==> src/rtl/vco_555_rc_lowpass.sv <==
// ---------------------------------------------------------------------------
// vco_555_rc_lowpass
//
// Purpose
//   Behavioural 555 astable VCO whose square-wave output drives a first-order
//   RC low-pass filter. Both stages advance one step per audio_clk_en strobe,
//   and both the raw and the filtered waveform are exported to the mixer.
//
//   The timing capacitor voltage (v_cap) charges toward VCC with coefficient
//   K_CHG and discharges toward ground with K_DIS. The thresholds follow the
//   555 control pin: upper = vc, lower = vc/2. Pulling v_control to zero or
//   below halts the oscillator: the phase is pinned to DISCHARGE, so v_cap
//   bleeds off and out stays at 0.
//
//   All coefficients are Q16 (65536 = 1.0) integers derived at elaboration
//   from the component values and the sample period dt = 1/SAMPLE_RATE.
//
// Ports
//   clk           in   1   system clock
//   reset         in   1   synchronous active-high reset, wins over the strobe
//   audio_clk_en  in   1   one-clk-wide sample strobe
//   v_control     in   16  signed control voltage, 32767 = VCC
//   out           out  16  signed raw VCO output (32767 or 0)
//   filtered_out  out  16  signed RC-filtered output
//
// Build option
//   VCO_LPF_DC_BLOCK_EN : when defined, a DC blocker follows the RC filter
//                         and filtered_out carries the blocked signal.
//
// Handshake
//   audio_clk_en is a plain enable: every rising clk edge that sees it high
//   advances one sample; outputs change only on those edges and hold between.
//
// FSM visibility
//   phase_q is the oscillator phase register (PH_CHARGE / PH_DISCHARGE);
//   monitors bind to it directly.
// ---------------------------------------------------------------------------
module vco_555_rc_lowpass #(
    parameter int unsigned CLOCK_RATE  = 50000000,
    parameter int unsigned SAMPLE_RATE = 48000,
    parameter int unsigned R1_OHM      = 1000,
    parameter int unsigned R2_OHM      = 10000,
    parameter int unsigned C_VCO_NF    = 100,
    parameter int unsigned R_LPF_OHM   = 10000,
    parameter int unsigned C_LPF_NF    = 10
) (
    input  logic               clk,
    input  logic               reset,
    input  logic               audio_clk_en,
    input  logic signed [15:0] v_control,
    output logic signed [15:0] out,
    output logic signed [15:0] filtered_out
);

    // -----------------------------------------------------------------------
    // Elaboration-time checks and coefficients
    // -----------------------------------------------------------------------
    if (CLOCK_RATE < 2 * SAMPLE_RATE) begin : g_bad_rate
        $error("vco_555_rc_lowpass: CLOCK_RATE must be at least 2*SAMPLE_RATE");
    end

    // num/den clamped into the usable Q16 range [1, 65535].
    function automatic longint unsigned q16_coef(input longint unsigned num,
                                                 input longint unsigned den);
        longint unsigned q;
        if (den == 64'd0) q = 64'd65535;
        else              q = num / den;
        if (q < 64'd1)          q = 64'd1;
        else if (q > 64'd65535) q = 64'd65535;
        return q;
    endfunction

    // Capacitances are in nF, so 65536 * 1e9 carries both the Q16 scale and
    // the nano prefix: K = 65536 * dt / (R*C) = 65536e9 / (SR * R * C_nF).
    localparam longint unsigned Q16_NS  = 64'd65536 * 64'd1000000000;
    localparam longint unsigned DEN_CHG = 64'(SAMPLE_RATE) * 64'(R1_OHM + R2_OHM) * 64'(C_VCO_NF);
    localparam longint unsigned DEN_DIS = 64'(SAMPLE_RATE) * 64'(R2_OHM) * 64'(C_VCO_NF);
    // dt/(RC+dt) = 1 / (1 + SR*R*C) = 1e9 / (1e9 + SR*R*C_nF)
    localparam longint unsigned DEN_LPF = 64'(SAMPLE_RATE) * 64'(R_LPF_OHM) * 64'(C_LPF_NF)
                                          + 64'd1000000000;

    localparam int K_CHG = int'(q16_coef(Q16_NS, DEN_CHG));
    localparam int K_DIS = int'(q16_coef(Q16_NS, DEN_DIS));
    localparam int A_LPF = int'(q16_coef(Q16_NS, DEN_LPF));

    // Same coefficients as 17-bit signed multiplier operands (always positive).
    localparam logic signed [16:0] K_CHG_S = 17'(K_CHG);
    localparam logic signed [16:0] K_DIS_S = 17'(K_DIS);
    localparam logic signed [16:0] A_LPF_S = 17'(A_LPF);

    localparam logic signed [17:0] Y_MAX = 18'sd32767;
    localparam logic signed [17:0] Y_MIN = -18'sd32768;

    // -----------------------------------------------------------------------
    // State
    // -----------------------------------------------------------------------
    typedef enum logic {
        PH_CHARGE    = 1'b0,
        PH_DISCHARGE = 1'b1
    } phase_t;

    phase_t             phase_q, phase_d;
    logic        [16:0] v_cap_q, v_cap_d;
    logic signed [15:0] out_q,   out_d;
    logic signed [17:0] y_q,     y_d;

    // -----------------------------------------------------------------------
    // Control voltage and thresholds
    // -----------------------------------------------------------------------
    logic        halt;
    logic [16:0] vc;
    logic [16:0] th;
    logic [16:0] tl;

    assign halt = (v_control <= 16'sd0);
    assign vc   = (v_control < 16'sd1024)  ? 17'd1024  :
                  (v_control > 16'sd31129) ? 17'd31129 :
                                             17'($unsigned(v_control));
    assign th   = vc;
    assign tl   = vc >> 1;

    // -----------------------------------------------------------------------
    // Charge step: v_cap += ((32767 - v_cap) * K_CHG) >> 16, minimum +1.
    // A non-positive headroom contributes nothing, leaving only the +1 floor.
    // -----------------------------------------------------------------------
    logic signed [17:0] chg_diff;
    logic signed [16:0] chg_opnd;
    logic signed [33:0] chg_prod;
    logic        [16:0] chg_raw;
    logic        [16:0] chg_step;
    logic        [17:0] chg_sum;
    logic        [16:0] chg_next;

    assign chg_diff = 18'sd32767 - $signed({1'b0, v_cap_q});
    assign chg_opnd = (chg_diff > 18'sd0) ? 17'(chg_diff) : 17'sd0;
    assign chg_prod = 34'(chg_opnd) * 34'(K_CHG_S);
    assign chg_raw  = 17'(chg_prod >>> 16);
    assign chg_step = (chg_raw == 17'd0) ? 17'd1 : chg_raw;
    assign chg_sum  = 18'(v_cap_q) + 18'(chg_step);
    assign chg_next = chg_sum[17] ? 17'h1FFFF : chg_sum[16:0];

    // -----------------------------------------------------------------------
    // Discharge step: v_cap -= (v_cap * K_DIS) >> 16, minimum -1 while > 0.
    // The operand is limited to the 17-bit signed range; v_cap never gets
    // near that bound because charging stops at the upper threshold.
    // -----------------------------------------------------------------------
    logic signed [16:0] dis_opnd;
    logic signed [33:0] dis_prod;
    logic        [16:0] dis_raw;
    logic        [16:0] dis_step;
    logic        [16:0] dis_next;

    assign dis_opnd = (v_cap_q > 17'd65535) ? 17'sd65535 : $signed(v_cap_q);
    assign dis_prod = 34'(dis_opnd) * 34'(K_DIS_S);
    assign dis_raw  = 17'(dis_prod >>> 16);
    assign dis_step = ((dis_raw == 17'd0) && (v_cap_q != 17'd0)) ? 17'd1 : dis_raw;
    assign dis_next = (dis_step > v_cap_q) ? 17'd0 : (v_cap_q - dis_step);

    // A halted oscillator keeps discharging regardless of the stored phase.
    assign v_cap_d = (halt || (phase_q == PH_DISCHARGE)) ? dis_next : chg_next;

    // -----------------------------------------------------------------------
    // Phase FSM: transitions look at the already-updated v_cap.
    // -----------------------------------------------------------------------
    always_comb begin
        phase_d = phase_q;
        if (halt) begin
            phase_d = PH_DISCHARGE;
        end else begin
            case (phase_q)
                PH_CHARGE:    if (v_cap_d >= th) phase_d = PH_DISCHARGE;
                PH_DISCHARGE: if (v_cap_d <= tl) phase_d = PH_CHARGE;
                default:      phase_d = PH_CHARGE;
            endcase
        end
    end

    assign out_d = (!halt && (phase_d == PH_CHARGE)) ? 16'sd32767 : 16'sd0;

    // -----------------------------------------------------------------------
    // RC low-pass: y += ((x - y) * A_LPF) >>> 16, x = the new out value, so
    // the filter responds in the same sample the square wave changes.
    // |x - y| <= 65535 because y is kept inside the 16-bit range.
    // -----------------------------------------------------------------------
    logic signed [16:0] flt_diff;
    logic signed [33:0] flt_prod;
    logic signed [17:0] flt_step;
    logic signed [18:0] flt_sum;

    assign flt_diff = 17'(18'(out_d) - y_q);
    assign flt_prod = 34'(flt_diff) * 34'(A_LPF_S);
    assign flt_step = 18'(flt_prod >>> 16);
    assign flt_sum  = 19'(y_q) + 19'(flt_step);
    assign y_d      = (flt_sum > 19'(Y_MAX)) ? Y_MAX :
                      (flt_sum < 19'(Y_MIN)) ? Y_MIN :
                                               18'(flt_sum);

    // -----------------------------------------------------------------------
    // Registers
    // -----------------------------------------------------------------------
    always_ff @(posedge clk) begin
        if (reset) begin
            phase_q <= PH_CHARGE;
            v_cap_q <= 17'd0;
            out_q   <= 16'sd0;
            y_q     <= 18'sd0;
        end else if (audio_clk_en) begin
            phase_q <= phase_d;
            v_cap_q <= v_cap_d;
            out_q   <= out_d;
            y_q     <= y_d;
        end
    end

    assign out = out_q;

`ifdef VCO_LPF_DC_BLOCK_EN
    // -----------------------------------------------------------------------
    // DC blocker: z = y - y_prev + z_prev - (z_prev >>> 8).
    // y_q is the previous filter sample at the moment y_d is formed, so it
    // serves as y_prev without a separate register.
    // -----------------------------------------------------------------------
    logic signed [15:0] z_q;
    logic signed [15:0] z_d;
    logic signed [19:0] dc_sum;

    assign dc_sum = 20'(y_d) - 20'(y_q) + 20'(z_q) - 20'(z_q >>> 8);
    assign z_d    = (dc_sum > 20'sd32767)  ? 16'sd32767  :
                    (dc_sum < -20'sd32768) ? -16'sd32768 :
                                             16'(dc_sum);

    always_ff @(posedge clk) begin
        if (reset) begin
            z_q <= 16'sd0;
        end else if (audio_clk_en) begin
            z_q <= z_d;
        end
    end

    assign filtered_out = z_q;
`else
    // y is saturated to the 16-bit range, so the truncation is lossless.
    assign filtered_out = 16'(y_q);
`endif

endmodule

==> config.mk <==
export PLATFORM = ihp-sg13g2
export DESIGN_NAME = vco_555_rc_lowpass
export DESIGN_NICKNAME = d
export VERILOG_FILES = /design/src/rtl/vco_555_rc_lowpass.sv
export SDC_FILE = /design/constraint.sdc
export NUM_CORES = 1
export LEC_CHECK = 0
export BUFFER_PORTS_ARGS = -buffer_cell sg13g2_buf_4
export CAP_MARGIN = 25
export CORE_MARGIN = 22
export CORE_UTILIZATION = 46
export DETAILED_ROUTE_END_ITERATION = 16
export HOLD_SLACK_MARGIN = 0.02
export REMOVE_ABC_BUFFERS = 1
export SLEW_MARGIN = 20
export SYNTH_ARGS = -nofsm -noshare
export SYNTH_HDL_FRONTEND = slang
export SYNTH_SLANG_ARGS = --single-unit
==> constraint.sdc <==
create_clock -name clk -period 8.38 [get_ports clk]
set_input_delay 1.676 -clock clk [delete_from_list [all_inputs] [get_ports clk]]
set_output_delay 1.676 -clock clk [all_outputs]
set_load 0.1 [all_outputs]
# Word-level counts from Yosys, hierarchy flattened
# Index checks and enable logic that the tools add are counted.
# op_classes
add_sub_neg	5
n_reduce_logical	7
bitwise_logic	2
muxes	16
order_cmp	10
mul	3
# ops
operator	n
17-bit 2-to-1 mux	7
17-bit by 12-bit multiplier with 29-bit output (second input constant)	2
18-bit 2-to-1 mux	2
17-bit logical NOT	2
17-bit by 15-bit multiplier with 32-bit output (second input constant)	1
16-bit 2-to-1 mux	2
18-bit by 16-bit adder with 19-bit output	1
19-bit by 16-bit greater-than comparator with 1-bit output (second input constant)	1
19-bit by 16-bit less-than comparator with 1-bit output (second input constant)	1
17-bit by 17-bit adder with 18-bit output	1
18-bit by 1-bit greater-than comparator with 1-bit output (second input constant)	1
15-bit by 17-bit subtractor with 18-bit output (first input constant)	1
17-bit by 16-bit >= comparator with 1-bit output	1
17-bit by 16-bit greater-than comparator with 1-bit output (second input constant)	1
17-bit greater-than comparator	1
17-bit by 15-bit <= comparator with 1-bit output	1
17-bit nonzero test	1
16-bit by 17-bit subtractor with 17-bit output	1
17-bit subtractor	1
16-bit greater-than comparator (second input constant)	1
16-bit by 1-bit <= comparator with 1-bit output (second input constant)	1
16-bit by 12-bit less-than comparator with 1-bit output (second input constant)	1
15-bit 2-to-1 mux	1
1-bit 2-to-1 mux	3
5 further kinds	7
# word_totals
out_inout_bits	32
ff_bits	52
input_bits	19
word_cells	47

# Longest topological paths before layout
# Gate-level depths: netlist of the first run.
# logic_depth
depth_word	22
ltp_mapped	85
ltp_nobuf	57

# Worst setup path before layout of the first run
# Ideal clock, no wire load.
# synth_timing
path_kind	flip-flop to flip-flop
from	register v_cap_q[7]
to	register y_q[4]
required_time_ps	8253
setup_time_ps	127
period_less_slack_ps	8679
path_slack_ps	-299
path_stages_with_launch	76
arrival_ps	8552
path_buffers	19
cell_sequence	dfrbpq_1 -> buf_8 -> nand2b_1 -> xnor2_1 -> buf_2 -> xor2_1 -> xor2_1 -> mux2_1 -> or4_1 -> and3_1 -> buf_1 -> o21ai_1 -> and4_1 -> buf_4 -> and3_2 -> a22oi_1 -> buf_2 -> or4_1 -> [40 not listed] -> or2_1 -> a21oi_1 -> nor4_2 -> a221oi_1 -> or4_1 -> a21oi_2 -> a221oi_1 -> nor3_1 -> o21ai_1 -> a21oi_2 -> o21ai_1 -> buf_8 -> a22oi_1 -> a21oi_2 -> buf_8 -> buf_16 -> o21ai_1 -> a21oi_2
# synth_via
elab_chain_cells	22
word_cells_on_any_way	35
cone_classes	5 x add/sub; 3 x mul; 7 x order compare; 14 x mux; 1 x bitwise; 5 x reduce/logical
# synth_lines
item	line	text
start: declaration	103	logic [16:0] v_cap_q, v_cap_d;
start signal: assignment	209	v_cap_q <= v_cap_d;
15-bit by 17-bit subtractor with 18-bit output / 17-bit by 16-bit greater-than comparator with 1-bit output (equally long branches)	134, 153	
18-bit by 1-bit greater-than comparator with 1-bit output / 17-bit 2-to-1 mux (equally long branches)	135, 153	
17-bit 2-to-1 mux / 17-bit by 12-bit multiplier with 29-bit output (equally long branches)	135, 154	
17-bit by 12-bit multiplier with 29-bit output / 17-bit logical NOT (equally long branches)	136, 156	
17-bit logical NOT / 1-bit logical AND (equally long branches)	138, 156	
17-bit 2-to-1 mux, on equally long branches	138, 156	
17-bit by 17-bit adder with 18-bit output (tied with other cells)	139	assign chg_sum = 18'(v_cap_q) + 18'(chg_step);
17-bit 2-to-1 mux, on equally long branches	140, 157	
[6 not listed]	n/a	
1-bit logical AND *	178	assign out_d = (!halt && (phase_d == PH_CHARGE)) ? 16'sd32767 : 16'sd0;
15-bit 2-to-1 mux *	178	
16-bit by 17-bit subtractor with 17-bit output *	190	assign flt_diff = 17'(18'(out_d) - y_q);
17-bit by 15-bit multiplier with 32-bit output *	191	assign flt_prod = 34'(flt_diff) * 34'(A_LPF_S);
18-bit by 16-bit adder with 19-bit output *	193	assign flt_sum = 19'(y_q) + 19'(flt_step);
19-bit by 16-bit less-than comparator with 1-bit output	195	(flt_sum < 19'(Y_MIN)) ? Y_MIN :
18-bit 2-to-1 mux	195	
18-bit 2-to-1 mux *	194	assign y_d = (flt_sum > 19'(Y_MAX)) ? Y_MAX :
end signal: assignment	211	y_q <= y_d;
end: declaration	105	logic signed [17:0] y_q, y_d;
# Mark *: on every way between the ends. The rest lies on a longest branch, timed or not.
# A chain may end at the register's enable or synchronous reset.

# Worst setup path in the final report of the first run
# layout_timing
from	register v_cap_q[3]
to	register y_q[14]
# The elaborated chain is that of the path after synthesis.

==> out/results.ini, run 1 <==
[outcome]
status=finished with violations
violations=negative setup slack

[sta]
worst_slack_ns=-1.447
slew-limit-headroom=0.8034
rsz0062_at_grt=yes
worst_pin_slew_ns=0.4929
holdWs_ns=0.3174
slew_violations=0
finalCritPeriodShare=1.173
hold_viol=0
fanout_violations=0
skew_ns=0.003257
max_freq_mhz=101.8
finalCriticalPeriod_ns=9.827
setup_viol=16

[setup_path]
reg2reg_slack_ns=-1.45
crit_slowest_cell=or4_1
cp-startpoint=v_cap_q[3]$_SDFFE_PP0P_
critPathCaptureType=register
path_max_fanout=8
critPathKind=reg2reg
crit_path_end=y_q[14]$_SDFFE_PP0P_
crit_required_ns=8.40
cp_data_arrival_time_ns=9.85
cpPeakStageDelay_ns=0.27
worst_r2r_path_depth=76
critPathTopFamily=compound AO/OA/AOI/OAI gates
worstSetupPathDepth=76
rr_startpoint=v_cap_q[3]$_SDFFE_PP0P_
rr_endpoint=y_q[14]$_SDFFE_PP0P_
worst-path-buf-inv=20
start_kind=register
crit_top_cell=o21ai_1

[clocking]
htreeDepth=3
clk_pin_slew_ns=0.02
clk_latency_ns=0.17
cts_tree=built
cts_root_buf=buf_16
cts.path.max_buffers=2
cts_buffers=9
postCtsHoldBufs=0
cts_sinks=35

[global_routing]
top_usage_layer=Metal2
antenna_found_initial=0
grt_pass1_vias=33220
use_metal3=0.2236
grt.overflow.total=0
grt_max_degree=9
grt_pass1_wl_um=213800
grt_usage=0.1337
grtUsagemetal4=0.01235
grtUsagemetal2=0.3059

[detailed_routing]
drtPass1Iterations=5
drt_iter0_markers=2728
avgViaCountPerCell=6.075
ant_nets=0
num_vias=36040
finalWirelength_um=140700
drc=0
wl_per_cell_um=23.71

[floorplanning]
floorplan.initialDensity=0.4663
core_area_mm2=0.09954
io_pins=51
rows=83
die_h_um=361.7
die-width_um=361.7
taps=0
die_area_mm2=0.1308

[synthesis]
synthCells=4381
ys_ff_latch=35
synth.yosys.seq_area_share=0.03694
synth_ff_type=dfrbpq_1
syn-mean-instance-area_um2=10.59
yosys_warnings=1
synth_area_mm2=0.04641
synth_cell_types=45

[final_layout]
antennaDiodeCount=0
layout-drive-gt1-share=0.1030
mostFrequentLayoutCell=buf_1
post-route-util=0.5851
design_area_mm2=0.05824
fin_cells=5933
final_net_count=5949
final_cell_mix=buf_1 (1683), nor2_1 (446), o21ai_1 (435)
area_growth_pct=25.48

[placement]
hpwl_um=117600
port_buffers=49
place_inst=5722
place_area_mm2=0.05550
gp_congestion=0.5746

[job]
cap_violations=0

[hold_path]
worstHoldPathType=reg2reg

==> worst register-to-register path, delay by kind of cell (launching register included) <==
family,cells,stage delay (ns)
xor+xnor,2,0.42
buf+inv,20,2.27
mux,1,0.14
flops,1,0.22
simple gates,19,2.35
compound gates,34,4.24
==> synthesized netlist by cell type (all sizes together) (19+ instances only) <==
| library cell | count | area (µm²) |
|---|---|---|
| inv | 138 | 772.9 |
| a22oi | 75 | 813.6 |
| and4 | 19 | 277.6 |
| or3 | 42 | 535.2 |
| xor2 | 108 | 1568 |
| or2 | 86 | 780.2 |
| a21o | 116 | 1477 |
| a21oi | 388 | 3651 |
| and2 | 127 | 1152 |
| nand3b | 34 | 431.8 |
| nor4 | 46 | 598.8 |
| o21ai | 435 | 3946 |
| nor3 | 192 | 1822 |
| nand4 | 68 | 740.3 |
| nand2b | 106 | 967.1 |
| buf | 595 | 6760 |
| nor2 | 461 | 3371 |
| nand3 | 164 | 1488 |
| nor2b | 75 | 687.7 |
| a221oi | 119 | 1727 |
| mux2 | 91 | 1651 |
| xnor2 | 394 | 5719 |
| nand2 | 409 | 3005 |
| dfrbpq | 35 | 1715 |
| and3 | 40 | 508.0 |
==> metrics by stage <==
stage | setup WS (ns) | setup TNS, ns
after floorplan | -2.871 | -44.71
after global placement | -1.008 | -15.48
after detailed placement | -1.284 | -19.72
after CTS | -0.9351 | -14.35
after global routing | -2.041 | -31.30
final | -1.447 | -22.01
==> routing by layer <==
metal / vias to the layer above / wire, µm
Metal1: 17940 / -
Metal2: 16100 / 62360
Metal3: 1948 / 64480
Metal4: 64 / 13110
Metal5: - / 709
==> layout make-up <==
cell class,count,area [µm²]
Fill cell,5993,41300
Inverter,138,776.6
Multi-Input combinational cell,3610,37650
Clock inverter,5,27.22
Clock buffer,9,408.2
Sequential cell,35,1727
Tie cell,36,261.3
Timing Repair Buffer,2100,17390
==> worst min path at each step <==
| stage | start | to | slack, ns | cells after the start |
|---|---|---|---|---|
| final | out[13]$_SDFFE_PP0P_ | out[13]$_SDFFE_PP0P_ | 0.32 | 2 |
| after CTS | out[13]$_SDFFE_PP0P_ | out[13]$_SDFFE_PP0P_ | 0.32 | 2 |
| after global placement | out[13]$_SDFFE_PP0P_ | out[13]$_SDFFE_PP0P_ | 0.30 | 2 |
| after detailed placement | out[13]$_SDFFE_PP0P_ | out[13]$_SDFFE_PP0P_ | 0.31 | 2 |
| after floorplan | phase_q$_SDFFE_PP0P_ | phase_q$_SDFFE_PP0P_ | 0.33 | 2 |
| after global routing | out[13]$_SDFFE_PP0P_ | out[13]$_SDFFE_PP0P_ | 0.33 | 2 |
==> registers in the layout (all words and copies together) (netlist names) <==
name	flops
out	1
phase_q	1
v_cap_q	17
y_q	16
==> repair_timing <==
item	4_1_cts	5_1_grt
pin swaps	125	166
hold endpoints to repair	0	0
resized for setup	96	64
setup endpoints to repair	16	16
setup buffers	134	69
==> cell families after synthesis <==
kind of cell	count (synthesis)	share of synthesized area
and+or+nand+nor	1884	0.3573
AOI/OAI and AO/OA	1133	0.2503
buffers and inverters	734	0.1626
xor gates and xnor gates	502	0.1570
muxes	91	0.03558
DFF	35	0.03694
other	2	0.0003128
Power of run 1 is left out: the tool's default activity adds up to more than one toggle a clock period on the data nets, which glitch-free logic cannot reach.
==> inputs of run 2 (changes only) <==
Settings changed: CORE_MARGIN 22 to 24, TNS_END_PERCENT set to 50.
==> out/results.ini, run 2 (same netlist as run 1, synthesis figures left out) <==
[setup_path]
crit_slowest_cell=a221oi_1
rr_endpoint=y_q[9]$_SDFFE_PP0P_
start_kind=register
cpPeakStageDelay_ns=0.27  ; about the same
worst_r2r_path_depth=77  ; +1.3%
cp_data_arrival_time_ns=9.71  ; -0.14 ns
cp-startpoint=v_cap_q[6]$_SDFFE_PP0P_
critPathCaptureType=register
crit_required_ns=8.42  ; +0.02 ns
rr_startpoint=v_cap_q[6]$_SDFFE_PP0P_
reg2reg_slack_ns=-1.29  ; +0.16 ns
crit_top_cell=buf_1
path_max_fanout=8  ; unchanged
critPathKind=reg2reg

[hold_path]
hold_depth=2  ; unchanged
hp-start=out[13]$_SDFFE_PP0P_
worstHoldPathType=reg2reg
hold_end=out[13]$_SDFFE_PP0P_

[floorplanning]
taps=0  ; unchanged
floorplan.initialDensity=0.4663  ; unchanged
io_pins=51  ; unchanged
rows=83  ; unchanged
die_area_mm2=0.1337  ; +2.2%
core_area_mm2=0.09954  ; unchanged
die-width_um=365.7  ; +1.1%
die_h_um=365.7  ; +1.1%

[clocking]
cts_buffers=9  ; unchanged
clk_latency_ns=0.17  ; about the same
cts_root_buf=buf_16
cts_sinks=35  ; unchanged
postCtsHoldBufs=0  ; unchanged
clk_pin_slew_ns=0.02  ; about the same
htreeDepth=3  ; unchanged
cts.path.max_buffers=2  ; unchanged
cts_tree=built

[sta]
finalCritPeriodShare=1.154  ; -0.01866
slew-limit-headroom=0.7819  ; -0.02154
skew_ns=0.002836  ; -0.0004209 ns
worst_slack_ns=-1.290  ; +0.1563 ns
max_freq_mhz=103.4  ; +1.6%
slew_violations=0  ; unchanged
hold_viol=0  ; unchanged
worst_pin_slew_ns=0.5469  ; +0.05400 ns
finalCriticalPeriod_ns=9.670  ; -0.1563 ns
setup-tns-final_ns=-20.09  ; +1.920 ns
setup_viol=16  ; unchanged
rsz0062_at_grt=yes
fanout_violations=0  ; unchanged

[global_routing]
grt_pass1_wl_um=211100  ; -1.3%
grt_max_degree=9  ; unchanged
antenna_found_initial=0  ; unchanged
grt_usage=0.1298  ; -0.003920
grt_pass1_vias=33010  ; -0.62%
grt.overflow.total=0  ; unchanged

[placement]
place_inst=5659  ; -1.1%
gp_congestion=0.5660  ; -1.5%
hpwl_um=115700  ; -1.6%
port_buffers=49  ; unchanged
place_area_mm2=0.05477  ; -1.3%

[final_layout]
reg_top3=v_cap_q: 17 flops, y_q: 16 flops
fin_cells=5911  ; -0.37%
largest_register_ffs=17  ; unchanged
antennaDiodeCount=0  ; unchanged
area_growth_pct=24.98
largest-register=v_cap_q
final_cell_mix=buf_1 (1684), nor2_1 (448), o21ai_1 (435)
final_net_count=5927  ; -0.37%
mostFrequentLayoutCell=buf_1
post-route-util=0.5827  ; -0.002334
design_area_mm2=0.05801  ; -0.40%
layout-drive-gt1-share=0.09863  ; -0.004354

[detailed_routing]
avgViaCountPerCell=6.209  ; +2.2%
drc=0  ; unchanged
num_vias=36700  ; +1.8%
drt_iter0_markers=3163  ; +16%
wl_per_cell_um=23.58  ; -0.55%
ant_nets=0  ; unchanged
drtPass1Iterations=5  ; unchanged
finalWirelength_um=139400  ; -0.92%

[outcome]
status=finished with violations
violations=negative setup slack

[job]
cap_violations=0  ; unchanged

## run 2: cell types whose count changed in the layout (fill, tap and decap cells not counted), sizes merged
cell | previous run | this run
buf | 2109 | 2087
## run 2: area by class of cell
type                       count  area, µm²
clock inverter                 5      27.22
inverter                     138      776.6
clock buffer                   9      408.2
multi-input combinational   3610      37660
fill                        5961      41540
sequential                    35       1731
tie                           36      261.3
timing repair buffer        2078      17150
## run 2: worst max-delay path: cells and delay by family, from the launching register on
| family | cells | cell delay (ns) |
|---|---|---|
| buf+inv | 22 | 2.40 |
| compound gates | 28 | 3.53 |
| flops | 1 | 0.22 |
| simple gates | 18 | 2.21 |
| mux | 2 | 0.27 |
| xor+xnor | 7 | 0.89 |
## run 2: repair_timing
| item | in CTS | in global routing |
|---|---|---|
| endpoints found under the setup margin | 16 | 16 |
| pin swaps | 172 | 131 |
| setup buffers | 178 | 65 |
| gates cloned | 0 | 0 |
| gates resized for setup | 139 | 45 |
## run 2: worst max-delay path by stage
stage | end | slack [ns]
global placement | y_q[2]$_SDFFE_PP0P_ | -0.94
CTS | y_q[14]$_SDFFE_PP0P_ | -0.70
detailed placement | y_q[14]$_SDFFE_PP0P_ | -1.16
floorplan | y_q[14]$_SDFFE_PP0P_ | -2.87
global route | y_q[9]$_SDFFE_PP0P_ | -1.92
finish | y_q[9]$_SDFFE_PP0P_ | -1.29
## run 2: layer usage
| metal | wire [µm] | share of wire | track usage |
|---|---|---|---|
| Metal2 | 65590 | 0.47 | 0.3297 |
| Metal3 | 54950 | 0.39 | 0.1874 |
| Metal4 | 18610 | 0.13 | 0.01844 |
| Metal5 | 210 | 0.0015 | 0 |
## run 2: through the flow
step	hold WS, ns	setup WS, ns
after global placement	0.3179	-0.9358
after detailed placement	0.3270	-1.165
after global routing	0.3605	-1.917
after CTS	0.3328	-0.7013
after floorplan	0.3274	-2.871
final	0.3257	-1.290
Power of run 2 is left out for the same reason.
